==> src/rtl/tt_pkg.sv <==
// Shared constants for the truth-table sequencer: FSM encodings and default sizing.
package tt_pkg;

  localparam int DEFAULT_N_IN   = 2;
  localparam int DEFAULT_SETTLE = 1;

  // Settle counter width covers the legal SETTLE range of 1..15.
  localparam int SETTLE_W = 4;

  localparam logic [1:0] ST_IDLE   = 2'd0;
  localparam logic [1:0] ST_APPLY  = 2'd1;
  localparam logic [1:0] ST_SAMPLE = 2'd2;
  localparam logic [1:0] ST_DONE   = 2'd3;

endpackage

==> src/rtl/tt_settle_timer.sv <==
// Down-counter that holds each vector for SETTLE cycles and pulses expire on the last one.
module tt_settle_timer
  import tt_pkg::*;
#(
  parameter int SETTLE = DEFAULT_SETTLE
) (
  input  logic clk,
  input  logic rst_n,
  input  logic load,
  input  logic enable,
  output logic expire
);

  logic [SETTLE_W-1:0] count;

  always_ff @(posedge clk or negedge rst_n) begin
    if (!rst_n) begin
      count <= '0;
    end else if (load) begin
      count <= SETTLE_W'(SETTLE);
    end else if (enable && (count != '0)) begin
      count <= count - SETTLE_W'(1);
    end
  end

  // Load happens on the cycle before the hold starts, so count==1 marks the final hold cycle.
  assign expire = enable && (count == SETTLE_W'(1));

endmodule

==> src/rtl/truth_table_sequencer.sv <==
// Walks every input vector of a small gate, samples its output and scores it against a truth table.
module truth_table_sequencer
  import tt_pkg::*;
#(
  parameter int N_IN   = DEFAULT_N_IN,
  parameter int SETTLE = DEFAULT_SETTLE
) (
  input  logic                   clk,
  input  logic                   rst_n,
  input  logic                   start,
  input  logic [(1<<N_IN)-1:0]   expected,
  output logic [N_IN-1:0]        dut_in,
  input  logic                   dut_out,
  output logic                   busy,
  output logic                   done,
  output logic                   pass,
  output logic [N_IN:0]          err_count,
  output logic [N_IN-1:0]        first_fail,
  output logic [(1<<N_IN)-1:0]   result_bits
);

  localparam int V     = 1 << N_IN;
  localparam int ERR_W = N_IN + 1;
  localparam logic [N_IN-1:0] LAST_IDX = '1;

  logic [1:0]       state;
  logic [N_IN-1:0]  index;
  logic [V-1:0]     exp_latched;
  logic [ERR_W-1:0] err_next;
  logic             mismatch;
  logic             last_vec;
  logic             timer_load;
  logic             timer_expire;

  assign last_vec   = (index == LAST_IDX);
  assign mismatch   = (state == ST_SAMPLE) && (dut_out != exp_latched[index]);
  assign timer_load = ((state == ST_IDLE) && start) || ((state == ST_SAMPLE) && !last_vec);

  // Saturating guard keeps err_count from wrapping even though V vectors can never exceed it.
  assign err_next = (mismatch && (err_count != ERR_W'(V))) ? err_count + ERR_W'(1) : err_count;

  tt_settle_timer #(
    .SETTLE(SETTLE)
  ) u_settle (
    .clk   (clk),
    .rst_n (rst_n),
    .load  (timer_load),
    .enable(state == ST_APPLY),
    .expire(timer_expire)
  );

  always_ff @(posedge clk or negedge rst_n) begin
    if (!rst_n) begin
      state       <= ST_IDLE;
      index       <= '0;
      exp_latched <= '0;
      err_count   <= '0;
      first_fail  <= '0;
      result_bits <= '0;
      pass        <= 1'b0;
    end else begin
      case (state)
        ST_IDLE: begin
          if (start) begin
            exp_latched <= expected;
            err_count   <= '0;
            first_fail  <= '0;
            result_bits <= '0;
            pass        <= 1'b0;
            index       <= '0;
            state       <= ST_APPLY;
          end
        end
        ST_APPLY: begin
          if (timer_expire) begin
            state <= ST_SAMPLE;
          end
        end
        ST_SAMPLE: begin
          result_bits[index] <= dut_out;
          err_count          <= err_next;
          if (mismatch && (err_count == '0)) begin
            first_fail <= index;
          end
          // pass is resolved here so it is already valid while done is high.
          if (last_vec) begin
            pass  <= (err_next == '0);
            state <= ST_DONE;
          end else begin
            index <= index + N_IN'(1);
            state <= ST_APPLY;
          end
        end
        ST_DONE: begin
          index <= '0;
          state <= ST_IDLE;
        end
        default: begin
          state <= ST_IDLE;
        end
      endcase
    end
  end

  assign busy   = (state == ST_APPLY) || (state == ST_SAMPLE);
  assign done   = (state == ST_DONE);
  assign dut_in = busy ? index : '0;

endmodule

==> config.mk <==
export PLATFORM = ihp-sg13g2
export DESIGN_NAME = truth_table_sequencer
export DESIGN_NICKNAME = d
export VERILOG_FILES = /design/src/rtl/tt_pkg.sv /design/src/rtl/tt_settle_timer.sv /design/src/rtl/truth_table_sequencer.sv
export SDC_FILE = /design/constraint.sdc
export NUM_CORES = 1
export LEC_CHECK = 0
export ABC_CLOCK_PERIOD_IN_PS = 1200
export BUFFER_PORTS_ARGS = -buffer_cell sg13g2_buf_2
export CAP_MARGIN = 20
export CELL_PAD_IN_SITES_DETAIL_PLACEMENT = 0
export CELL_PAD_IN_SITES_GLOBAL_PLACEMENT = 1
export CORE_AREA = 35 35 108 111
export DETAILED_ROUTE_END_ITERATION = 16
export DIE_AREA = 0 0 143 146
export PLACE_DENSITY_LB_ADDON = 0.1
export SLEW_MARGIN = 25
export SYNTH_ARGS = -nofsm -noshare
export SYNTH_HDL_FRONTEND = slang
export SYNTH_SLANG_ARGS = --single-unit
==> constraint.sdc <==
create_clock -name clk -period 1.2 [get_ports clk]
set_clock_uncertainty 0.15 [all_clocks]
set_input_delay 0.18 -clock clk [delete_from_list [all_inputs] [get_ports clk]]
set_output_delay 0.18 -clock clk [all_outputs]
set_load 0.03 [all_outputs]
# Yosys cells after proc, flatten, opt, wreduce, memory -nomap -nowiden
# Cells that the tools add are included.
[totals]
register_bits = 22
in_bits = 8
out_inout_bits = 14
elab_cells = 74
[classes]
addsub = 3
magnitude_cmp = 2
n_eq_ne = 12
muxes = 25
n_reduce_logical = 24
[op_table]
columns = ["operator", "n"]
rows = [
  ["$mux W2", 7],
  ["$mux W4", 3],
  ["$reduce_and A3 Y1", 3],
  ["$logic_and A1 B1 Y1", 8],
  ["$ne A2 B2 Y1 const B", 4],
  ["$pmux W2 S4", 1],
  ["$pmux W4 S2", 1],
  ["$eq A2 B2 Y1 const B", 3],
  ["$logic_not A3 Y1", 2],
  ["$mux W3", 2],
  ["$pmux W2 S3", 1],
  ["$pmux W3 S2", 1],
  ["$reduce_and A2 Y1", 3],
  ["$bwmux W4", 1],
  ["$eq A4 B1 Y1 const B", 1],
  ["$mux W1", 4],
  ["$pmux W2 S2", 1],
  ["$reduce_bool A2 Y1", 2],
  ["$reduce_bool A4 Y1", 1],
  ["$sub A4 B1 Y4 const B", 1],
  ["$add A3 B1 Y3 const B", 1],
  ["$lt A2 B3 Y1 const B", 1],
  ["$ne A3 B3 Y1 const B", 1],
  ["$reduce_bool A3 Y1", 1],
  ["11 further kinds", 12],
]

# Depth between registers and ports, before layout
# Gate-level depths: netlist of the first run.
[depth]
depth_word = 9
ltp_mapped = 5
depth_no_buf = 4

# By module
# A second synthesis of the first run with hierarchy kept.
[unflattened]
cells_unflattened = 114
hier_area_um2 = 2066.6
[by_module_without_submodules]
columns = ["mod", "n_inst", "cells_per_inst", "area_each_um2", "seq_area_each_um2"]
rows = [
  ["truth_table_sequencer", 1, 92, 1707.4, 881.8],
  ["tt_settle_timer", 1, 22, 359.3, 196.0],
]

# Least setup slack after synthesis of the first run
# Ideal clock, no wire load.
[synth_timing]
kind = "flip-flop to flip-flop"
start = "register index[0]"
end = "register first_fail[1]"
setup_time_ns = 0.122
t_arrival_ns = 1.015
t_required_ns = 0.928
slack_ns = -0.087
stages_incl_launch_ff = 6
path_buffers = 1
synth_period_minus_slack_ns = 1.287
cell_sequence = "dfrbpq_1 -> buf_16 -> mux4_1 -> xnor2_1 -> nor3_2 -> mux2_1"
[synth_between]
elab_chain_cells = 7
[synth_lines]
columns = ["element", "line_no", "text"]
rows = [
  ["from (decl)", "truth_table_sequencer.sv:27", "logic [N_IN-1:0] index;"],
  ["from (signal assigned)", "truth_table_sequencer.sv:90", "index <= index + N_IN'(1);"],
  ["$bmux W1 S2", "truth_table_sequencer.sv:36", "assign mismatch = (state == ST_SAMPLE) && (dut_out != exp_latched[index]);"],
  ["$mux W1 (implied by the code)", "truth_table_sequencer.sv:36", ""],
  ["$ne A1 B1 Y1", "truth_table_sequencer.sv:36", ""],
  ["$logic_and A1 B1 Y1", "truth_table_sequencer.sv:36", ""],
  ["$logic_and A1 B1 Y1", "truth_table_sequencer.sv:82", "if (mismatch && (err_count == '0)) begin"],
  ["$ne A2 B1 Y1 (no line)", "-", ""],
  ["$reduce_and A3 Y1 (no line)", "-", ""],
  ["to (signal assigned)", "truth_table_sequencer.sv:83", "first_fail <= index;"],
  ["to (decl)", "truth_table_sequencer.sv:18", "output logic [N_IN-1:0] first_fail,"],
]
# Every way passes these cells. The select of a mux whose other input is x is not followed.
# A chain may end at the register's enable or synchronous reset.

# Final worst setup path of the first run
# Same ends and word-level chain as after synthesis.

==> results of run 1 <==
-- cells in the mapped netlist --
library cell	n
nor2_1	5
nand3_1	9
nand4_1	1
or2_1	2
dfrbpq_1	22
buf_2	1
a21oi_1	5
buf_16	1
buf_1	2
mux4_1	1
nor3_2	1
nor2b_1	4
a22oi_1	1
nand2b_1	6
and2_1	6
a221oi_1	1
or2_2	1
nor3_1	4
nor4_1	1
xnor2_1	1
nand2_1	8
nand3b_1	3
or4_2	1
o21ai_1	13
mux2_1	7
inv_1	6
or3_1	1
or3_2	1
-- kinds of logic (layout without fill, tap and decap cells) --
kind of cell | Yosys count | after routing | share of synthesized area [%]
flip-flops | 22 | 22 | 52.5
AO/OA/AOI/OAI | 20 | 20 | 9.19
multiplexers | 8 | 8 | 8.04
buffers and inverters | 10 | 55 | 4.95
AND/OR/NAND/NOR | 54 | 54 | 24.6
XOR/XNOR | 1 | 1 | 0.707
-- flip-flops by register name (all words and copies together) (netlist names) --
name,flops
pass,1
first_fail,2
err_count,3
u_settle.count,4
exp_latched,4
result_bits,4
index,2
state,2
-- worst paths after layout --
| path | startpoint | end |
|---|---|---|
| hold / removal | dut_out | result_bits[0] |
| setup reg to reg | index[0] | first_fail[1] |
| max in group asynchronous | rst_n | err_count[2] |
| min in group asynchronous | rst_n | index[1] |
| hold reg to reg | pass | pass |
| setup / recovery | index[0] | first_fail[1] |
-- worst max-delay path: stages (launching register included) --
cell and delay, ps:
dfrbpq_2 200, mux4_1 230, xnor2_1 120, buf_8 100, nor3_2 100, mux2_1 180
-- layout make-up --
type / count / area (sq um) / share of cell area [%]
repair buffers: 41 / 370 / 15.0
flip-flops and latches: 22 / 1080 / 44.0
inverters: 6 / 32.7 / 1.33
clock buffers: 6 / 79.8 / 3.24
clock inverters: 2 / 10.9 / 0.442
multi-input cells: 83 / 887 / 36.0
-- power breakdown --
| part | internal [uW] | switching (uW) |
|---|---|---|
| Combinational | 431 | 469 |
| Clock | 168 | 169 |
| Sequential | 1260 | 90.4 |
| Total | 1860 | 729 |
-- repair_timing --
item	in CTS	in global routing
setup buffers	2	2
resized for setup	2	5
endpoints found under the setup margin	3	6
-- layer usage --
metal	global-route usage [%]	up-vias	share of wire [%]
Metal1	-	509	-
Metal5	0	-	0
Metal4	0	0	0.34
Metal2	6.45	419	54
Metal3	4.84	6	46
-- stage by stage --
stage | TNS, ps | setup slack, ps | hold slack, ps | cells
floorplan | -205 | -61.9 | 124 | 115
global placement | 0 | 28.1 | 131 | 148
detailed placement | 0 | 16.9 | 139 | 148
CTS | 0 | 7.88 | 22.0 | 158
global route | -53.3 | -28.9 | 18.2 | 160
finish | 0 | 12.2 | 28.6 | 160
==> summary.md, run 1 <==
| Metric | Value |
|---|---|
| Reg2Reg Setup Slack | `10 ps` |
| Wl on Metal2 | `~2200 um` |
| CTS Hold Bufs | `0` |
| I/O pins | `22` |
| Utilization after layout | `47.0%` |
| HP Class | `in -> reg` |
| Startpoint Class | `register` |
| Vias in the first global route | `1,037` |
| Fmax | `842 MHz` |
| Post-placement cell area | `2310 sq um` |
| Mapped Area | `2050 sq um` |
| Critical path class | `reg -> reg` |
| CTS clk-pin slew, worst paths | `around 40 ps` |
| Synth top area share | `between 50% and 60%` |
| Routed Antenna Nets | `0` |
| Leak | `0.182 uW` |
| CTS root buf | `buf_4` |
| Syn Area/Cell | `between 15 and 20 sq um` |
| Die Y | `roughly 150 um` |
| Tapcells | `0` |
| Antenna violations before repair | `0` |
| Slew Limit Fails | `0` |
| Reg2Reg Depth | `5` |
| Maximum VDD drop | `10,200 uV` |
| First-pass GRT wire length | `6330 um` |
| GP Congestion | `0.494` |
| PnR Total Power | `2590 uW` |
| Fillers | `338` |
| Unique masters post-synth | `28` |
| P per Cell Area | `about 1000 nW/um^2` |
| Outcome | `finished clean` |
| Core ar. | `5240 sq um` |
| Clock sinks | `22` |
| Crit share post-route | `a little over nine tenths` |
| Num CTS Buffers | `5` |
| Grt ovf | `0` |
| Ant. Diodes | `0` |
| Synth top area cells | `dfrbpq_1 (52%), mux2_1 (6.2%), o21ai_1 (5.7%), nand3_1 (4.0%), nand2_1 (2.8%)` |
| Final Hold Fails | `0` |
| Yosys reg bits | `22` |
| Clock period minus worst slack | `1190 ps` |
| Seq/Total Area, Yosys | `52.5%` |
| Crit-path max FO | `8` |
| Initial Util | `39.2%` |
| Post-Syn Nets | `123` |
| Share of cells above drive strength 1 | `roughly 24%` |
| Area of the die | `between 20,000 and 25,000 sq um` |
| Worst slew pin tran | `182 ps` |
| WL/cell | `25.9 um` |
| Final nets | `167` |
| Relative slew slack | `92.7%` |
| Total track usage | `2.79%` |
| Commonest non-fill, non-tap cells in the layout | `buf_2 (22), dfrbpq_1 (19), buf_1 (18)` |
| Maximum number of pins on one net before global-route repair | `9` |
| Port-buffer cells | `21` |
| WL Metal4 | `14 um` |
| Most common cell after layout, fill and taps aside | `buf_2` |
| Synthesized instance count | `115` |
| H-tree levels | `2` |
| Die X | `143 um` |
| Arr. time, crit path | `1110 ps` |
| Syn-to-layout area delta | `20.0%` |
| Metal3 wire len | `roughly 1900 um` |
| Drt pass-1 iters | `4` |
| Vias/cell | `around 5.8` |
| Synth area leader | `dfrbpq_1` |
| Yosys warns | `1` |
| # DRC | `0` |
| CTS tree | `built` |
| Max-fanout violation count | `0` |
| Routed vias | `slightly above 900` |
| Dpl hpwl | `3350 um` |
| RSZ-0062 raised after global routing | `true` |
| DRT Wirelength | `4140 um` |
| Clock Path Buffers | `2` |
| Iter 0 DRT Violations | `33` |
| Rows | `19` |
| Worst Setup End Kind | `register` |
| Max-Cap Viols | `0` |
| Critical Path RT | `1130 ps` |
| Design area | `2460 sq um` |
| Clock latency on the worst-skew pair | `200 ps` |
| Setup violators final | `0` |
| Hold Path Stages | `3` |
(Power assumes the default switching activity.)
==> run 2, diff against run 1 <==
ABC_CLOCK_PERIOD_IN_PS = 1010   (was 1200)
CORE_AREA = 35 35 107 110   (was 35 35 108 111)
CTS_BUF_LIST = sg13g2_buf_8   (was default)
DIE_AREA = 0 0 142 145   (was 0 0 143 146)
RECOVER_POWER = 25   (was default)
clock period = 1.01 ns   (was 1.2 ns; I/O delays follow)
==> run 2 against run 1 <==
The flow now finishes with violations (negative setup slack). Utilization rose by 6.3 points. Die area is 1.4% lower. Final cell count increased by 13%. Maximum frequency fell by 4.8%. Clock-buffer cell count down 1. Clock power increased by 77%. Largest power group unchanged.
==> summary.md, run 2 (synthesis gave the netlist of run 1 again) <==
| Metric | Value |
|---|---|
| Comb power frac | `37.6% (+2.8 points)` |
| CP cell instances | `mux4_1 > xnor2_1 > buf_2 > nor3_2 > mux2_1` |
| Vias in the first global route | `1,044 (+0.68%)` |
| Sequential group share of total power | `45.4% (-6.7 points)` |
| Dpl hpwl | `3450 um (+3.0%)` |
| Leak | `0.164 uW (-9.5%)` |
| Routed Antenna Nets | `0 (unchanged)` |
| Routed vias | `1,009 (+8.0%)` |
| Post-placement cell area | `2460 sq um (+6.3%)` |
| Rows | `19 (unchanged)` |
| Cell family with most CP delay | `multiplexers` |
| # DRC | `0 (unchanged)` |
| Drt pass-1 iters | `4 (unchanged)` |
| Clock share of power | `17.0% (+3.9 points)` |
| Share of cells above drive strength 1 | `30.6% (+6.2 points)` |
| CTS root buf | `buf_8` |
| Maximum number of pins on one net before global-route repair | `9 (unchanged)` |
| CTS Hold Bufs | `0 (unchanged)` |
| H-tree levels | `2 (unchanged)` |
| Worst path depth | `5 (unchanged)` |
| Vias/cell | `5.61 (-4.0%)` |
| CTS tree | `built` |
| GP Congestion | `0.496 (+0.30%)` |
| PnR Total Power | `3530 uW (+36%)` |
| HP Class | `in -> reg` |
| I/O pins | `22 (unchanged)` |
| Clock period minus worst slack | `1250 ps (+59.9 ps)` |
| Post-route insts no fill | `180 (+13%)` |
| Switch share | `27.7% (-0.52 points)` |
| CTS clk-pin slew, worst paths | `30 ps (about the same)` |
| Clock latency on the worst-skew pair | `140 ps (-60 ps)` |
| Slew Limit Fails | `0 (unchanged)` |
| Slowest cell on crit path | `mux4_1` |
| Arr. time, crit path | `1120 ps (about the same)` |
| Setup slack after layout | `-238 ps (-250 ps)` |
| Iter 0 DRT Violations | `46 (+39%)` |
| Biggest regs | `exp_latched: 4 flops, result_bits: 4 flops, u_settle.count: 4 flops` |
| Max-Cap Viols | `0 (unchanged)` |
| Worst Setup End Kind | `register` |
| Ant. Diodes | `0 (unchanged)` |
| Setup violators final | `13 (+13)` |
| Tapcells | `0 (unchanged)` |
| Critical path's largest stage delay | `240 ps (about the same)` |
| Reg-to-reg critical path startpoint | `index[0]` |
| WL/cell | `24.6 um (-5.1%)` |
| Final nets | `187 (+12%)` |
| Grt ovf | `0 (unchanged)` |
| Die Y | `145 um (-0.68%)` |
| Reg2Reg Depth | `5 (unchanged)` |
| Internal power | `2550 uW (+37%)` |
| Critical path buffer and inverter count | `1 (unchanged)` |
| RSZ-0062 raised after global routing | `true` |
| Maximum VDD drop | `7140 uV (-30%)` |
| Max-fanout violation count | `0 (unchanged)` |
| Crit share post-route | `124% (+25 points)` |
| Hold Path Stages | `2 (-1)` |
| Fillers | `304 (-10%)` |
| Most common cell after layout, fill and taps aside | `buf_1` |
| Critical path class | `reg -> reg` |
| Num CTS Buffers | `5 (unchanged)` |
| Design area | `2740 sq um (+11%)` |
| P per Cell Area | `1290 nW/um^2 (+23%)` |
| Initial Util | `40.0% (+0.79 points)` |
| Clock sinks | `22 (unchanged)` |
| Reg2Reg Setup Slack | `-240 ps (-250 ps)` |
| Die X | `142 um (-0.70%)` |
| First-pass GRT wire length | `6750 um (+6.6%)` |
| DRT Wirelength | `4430 um (+6.8%)` |
| Utilization after layout | `53.3% (+6.3 points)` |
| Hold_sp | `expected[2]` |
| Core ar. | `5140 sq um (-2.0%)` |
| Worst hold endpoint | `exp_latched[2]` |
| Area of the die | `20,600 sq um (-1.4%)` |
| Clock Path Buffers | `2 (unchanged)` |
| Commonest non-fill, non-tap cells in the layout | `buf_1 (29), buf_2 (27), dfrbpq_1 (19)` |
| Startpoint Class | `register` |
| Total track usage | `2.96% (+0.17 points)` |
| Post-placement cell count | `166 (+12%)` |
| Critical R2R Capture | `first_fail[0]` |
| Failing checks | `negative setup slack` |
| Syn-to-layout area delta | `33.3%` |
| Antenna violations before repair | `0 (unchanged)` |
| Final Hold Fails | `0 (unchanged)` |
| Switching power total | `976 uW (+34%)` |
| Outcome | `complete, but fails checks` |
| Worst slew pin tran | `235 ps (+52.2 ps)` |
| Crit-path max FO | `3 (-5)` |
| Relative slew slack | `90.6% (-2.1 points)` |
| Fmax | `801 MHz (-4.8%)` |
| Port-buffer cells | `21 (unchanged)` |
| Critical Path RT | `880 ps (-250 ps)` |
[run 2: final cells by class]
class / count / area [sq um] / share of cell area [%]
clock buffers: 5 / 118 / 4.31
multi-input cells: 83 / 924 / 33.7
repair buffers: 61 / 564 / 20.6
flip-flops and latches: 22 / 1080 / 39.6
clock inverters: 3 / 16.3 / 0.596
inverters: 6 / 32.7 / 1.19
[run 2: timing repair]
action / CTS / global route
setup buffers: 5 / 1
resized for setup: 5 / 20
setup endpoints to repair: 18 / 23
pin swaps: 4 / 3
[run 2: worst register-to-register path, stage by stage, from the launching register on]
cell      delay (ps)
dfrbpq_2         200
mux4_1           240
xnor2_1          150
buf_2            120
nor3_2           100
mux2_1           180
[run 2: routing by layer]
| metal | wire length, um | vias up | track usage [%] |
|---|---|---|---|
| Metal5 | 0 | - | 0 |
| Metal4 | 30 | 0 | 0 |
| Metal3 | 1930 | 10 | 4.66 |
| Metal2 | 2470 | 447 | 7.42 |
| Metal1 | - | 552 | - |
[run 2: through the flow]
stage               setup WS (ps)  hold WS [ps]  setup TNS [ps]
floorplan                    -252          98.5           -1330
detailed placement           -249           134           -1710
global route                 -281          46.3           -2350
finish                       -238          50.0           -1390
global placement             -201           129           -1260
CTS                          -227          44.9           -1710
[run 2: worst max path at each step]
| stage | slack (ps) | to | start |
|---|---|---|---|
| after floorplan | -250 | pass | index[0] |
| after global placement | -200 | err_count[0] | index[0] |
| after detailed placement | -250 | err_count[0] | index[0] |
| after CTS | -230 | first_fail[0] | index[0] |
| after global routing | -280 | first_fail[0] | index[0] |
| final | -240 | first_fail[0] | index[0] |
[run 2: power by group through the flow]
| stage | Combinational [uW] | Sequential [uW] | Clock, uW |
|---|---|---|---|
| global route | 1440 | 1620 | 638 |
| global placement | 1100 | 1600 | 0 |
| CTS | 1210 | 1600 | 613 |
| detailed placement | 1110 | 1600 | 0 |
| floorplan | 697 | 1640 | 0 |
| finish | 1330 | 1600 | 599 |
==> run 3, diff against run 2 <==
ABC_AREA = 1   (was default)
CORE_AREA = 35 35 108 111   (was 35 35 107 110)
DIE_AREA = 0 0 143 146   (was 0 0 142 145)
SLEW_MARGIN = default   (was 25)
==> run 3 against run 2 <==
Global-route usage up 0.18 points. Power is 23% higher. Worst hold slack lost 7.3 ps. Synthesized cell count is 18% higher. Clock power up 2%. Area after synthesis is 0.53% higher. Worst setup slack lost 17 ps. The flow still finishes with violations (negative setup slack). Combinational power up 46%. Routed wire length rose by 8.0%.
==> summary.md, run 3 <==
| Metric | Value |
|---|---|
| Hold_sp | `expected[0]` |
| Final Hold Fails | `0 (unchanged)` |
| Fillers | `306 (+0.66%)` |
| Critical Path RT | `890 ps (about the same)` |
| Port-buffer cells | `21 (unchanged)` |
| Critical path class | `reg -> reg` |
| CTS root buf | `buf_8` |
| Antenna violations before repair | `0 (unchanged)` |
| Synth top area cells | `dfrbpq_1 (52%), nand2_1 (8.4%), o21ai_1 (5.3%), a21oi_1 (4.8%), nand3_1 (4.8%)` |
| First-pass GRT wire length | `7240 um (+7.4%)` |
| Setup WS pre-CTS | `-225 ps (+24.0 ps)` |
| Unique masters post-synth | `20 (-29%)` |
| Post-Syn Nets | `144 (+17%)` |
| Maximum VDD drop | `17,400 uV (+140%)` |
| # DRC | `0 (unchanged)` |
| Die Y | `146 um (+0.69%)` |
| Tapcells | `0 (unchanged)` |
| Synthesized instance count | `136 (+18%)` |
| Yosys warns | `1 (unchanged)` |
| DRT Wirelength | `4780 um (+8.0%)` |
| I/O pins | `22 (unchanged)` |
| Rows | `19 (unchanged)` |
| Arr. time, crit path | `1140 ps (+20 ps)` |
| Core ar. | `5240 sq um (+2.0%)` |
| GP Congestion | `0.495 (-0.10%)` |
| P per Cell Area | `1440 nW/um^2 (+11%)` |
| Leak | `0.158 uW (-4.0%)` |
| CTS clk-pin slew, worst paths | `30 ps (about the same)` |
| Area of the die | `20,900 sq um (+1.4%)` |
| Clock sinks | `22 (unchanged)` |
| PnR Total Power | `4350 uW (+23%)` |
| Metal4 Use GR | `0% (unchanged)` |
| Yosys reg bits | `22 (unchanged)` |
| Ant. Diodes | `0 (unchanged)` |
| Clock period minus worst slack | `1260 ps (+16.6 ps)` |
| Routed vias | `1,125 (+11%)` |
| Hold Path Stages | `3 (+1)` |
| Maximum number of pins on one net before global-route repair | `9 (unchanged)` |
| Total track usage | `3.14% (+0.18 points)` |
| Crit-path max FO | `4 (+1)` |
| Max-fanout violation count | `0 (unchanged)` |
| Max-Cap Viols | `0 (unchanged)` |
| Clock Path Buffers | `2 (unchanged)` |
| Synth area leader | `dfrbpq_1` |
| Syn Area/Cell | `15.2 sq um (-15%)` |
| Commonest non-fill, non-tap cells in the layout | `buf_1 (39), buf_2 (27), dfrbpq_1 (18)` |
| Worst Setup End Kind | `register` |
| Synth top cells by count | `nand2_1 (24), dfrbpq_1 (22), inv_1 (17), o21ai_1 (12)` |
| Seq/Total Area, Yosys | `52.2% (-0.28 points)` |
| Reg2Reg Setup Slack | `-250 ps (-20 ps)` |
| Dpl hpwl | `3650 um (+5.8%)` |
| Slew Limit Fails | `0 (unchanged)` |
| Grt Metal2 use | `7.67% (+0.26 points)` |
| Layer with the highest usage | `Metal2` |
| Clock latency on the worst-skew pair | `140 ps (about the same)` |
| H-tree levels | `2 (unchanged)` |
| Final nets | `225 (+20%)` |
| Fmax | `791 MHz (-1.3%)` |
| Share of cells above drive strength 1 | `37.6% (+7.1 points)` |
| Mapped Area | `2060 sq um (+0.53%)` |
| Iter 0 DRT Violations | `38 (-17%)` |
| Worst hold endpoint | `exp_latched[0]` |
| GR Util Metal3 | `5.10% (+0.43 points)` |
| Outcome | `complete, but fails checks` |
| Biggest regs | `exp_latched: 4 flops, result_bits: 4 flops, u_settle.count: 4 flops` |
| Setup slack after layout | `-254 ps (-16.6 ps)` |
| HP Class | `in -> reg` |
| Vias in the first global route | `1,151 (+10%)` |
| CTS tree | `built` |
| Most common cell after layout, fill and taps aside | `buf_1` |
| Worst slew pin tran | `225 ps (-10.1 ps)` |
| Top-count cell post-synth | `nand2_1` |
| Drt pass-1 iters | `4 (unchanged)` |
| Setup violators final | `18 (+5)` |
| Critical R2R Capture | `pass` |
| Vias/cell | `5.16 (-7.9%)` |
| Failing checks | `negative setup slack` |
| Initial Util | `39.4% (-0.58 points)` |
| Startpoint Class | `register` |
| Crit share post-route | `125% (+1.6 points)` |
| Die X | `143 um (+0.70%)` |
| CTS Hold Bufs | `0 (unchanged)` |
| Reg-to-reg critical path startpoint | `index[1]` |
| Routed Antenna Nets | `0 (unchanged)` |
| Reg2Reg Depth | `12 (+7)` |
| Relative slew slack | `91.0% (+0.40 points)` |
| Num CTS Buffers | `5 (unchanged)` |
| Utilization after layout | `57.7% (+4.4 points)` |
| WL/cell | `21.9 um (-11%)` |
| RSZ-0062 raised after global routing | `true` |
| Syn-to-layout area delta | `46.5%` |
| Synth top area share | `52.2% (-0.28 points)` |
| Grt ovf | `0 (unchanged)` |
| Top FF cell, synth | `dfrbpq_1` |
-- run 3: cell families (layout without fill, tap and decap cells) --
family | after synthesis | count (layout) | synth area share [%]
and+or+nand+nor | 65 | 65 | 27.2
AOI/OAI and AO/OA | 26 | 26 | 11.8
DFF | 22 | 22 | 52.2
buffers and inverters | 20 | 102 | 6.24
muxes | 3 | 3 | 2.64
-- run 3: cell type report --
| cell class | instances | area [sq um] | area share, % |
|---|---|---|---|
| flip-flops and latches | 22 | 1090 | 35.9 |
| multi-input cells | 94 | 943 | 31.2 |
| clock buffers | 5 | 118 | 3.90 |
| clock inverters | 3 | 16.3 | 0.540 |
| inverters | 19 | 131 | 4.32 |
| repair buffers | 75 | 731 | 24.2 |
-- run 3: what timing repair did --
item / CTS / global route
pin swaps: 7 / 12
endpoints found under the setup margin: 21 / 23
setup buffers: 16 / 7
resized for setup: 31 / 23
-- run 3: worst max-delay path, cell delays in order, from the launching register on --
cell      delay [ps]
dfrbpq_2         210
inv_4             30
nand2_2           40
nor2b_2           30
nor2_2            80
nand2_2           80
nand2_2           40
nand3_1          110
nor2_1           100
nand3_1          100
nand2_2           60
nand3_1           80
nand2_1           40
-- run 3: power breakdown --
group          total [uW]  internal, uW  switching (uW)
Clock                 610           374             236
Combinational        1940           930            1010
Sequential           1790          1640             154
-- run 3: worst max path at each step --
stage                        start  depth (start not counted)            end  slack, ps
after floorplan           index[0]                         10   err_count[2]       -120
after global placement    index[1]                         10  first_fail[1]       -210
after detailed placement  index[1]                         10  first_fail[1]       -230
after CTS                 index[1]                         11  first_fail[1]       -200
after global routing      index[1]                         12           pass       -330
final                     index[1]                         12           pass       -250
-- run 3: per-stage QoR --
step	instance area (sq um)	std cells	setup TNS [ps]	hold slack (ps)
2_1_floorplan	2070	136	-585	98.5
3_3_place_gp	2530	192	-1340	132
3_5_place_dp	2530	192	-1660	138
4_1_cts	2950	215	-1910	38.1
5_1_grt	3020	218	-3180	41.8
6_report	3020	218	-1860	42.7
-- run 3: layer usage --
metal	share of wire (%)	wire [um]
Metal5	0	0
Metal3	43	2050
Metal2	56	2660
Metal4	1.4	68
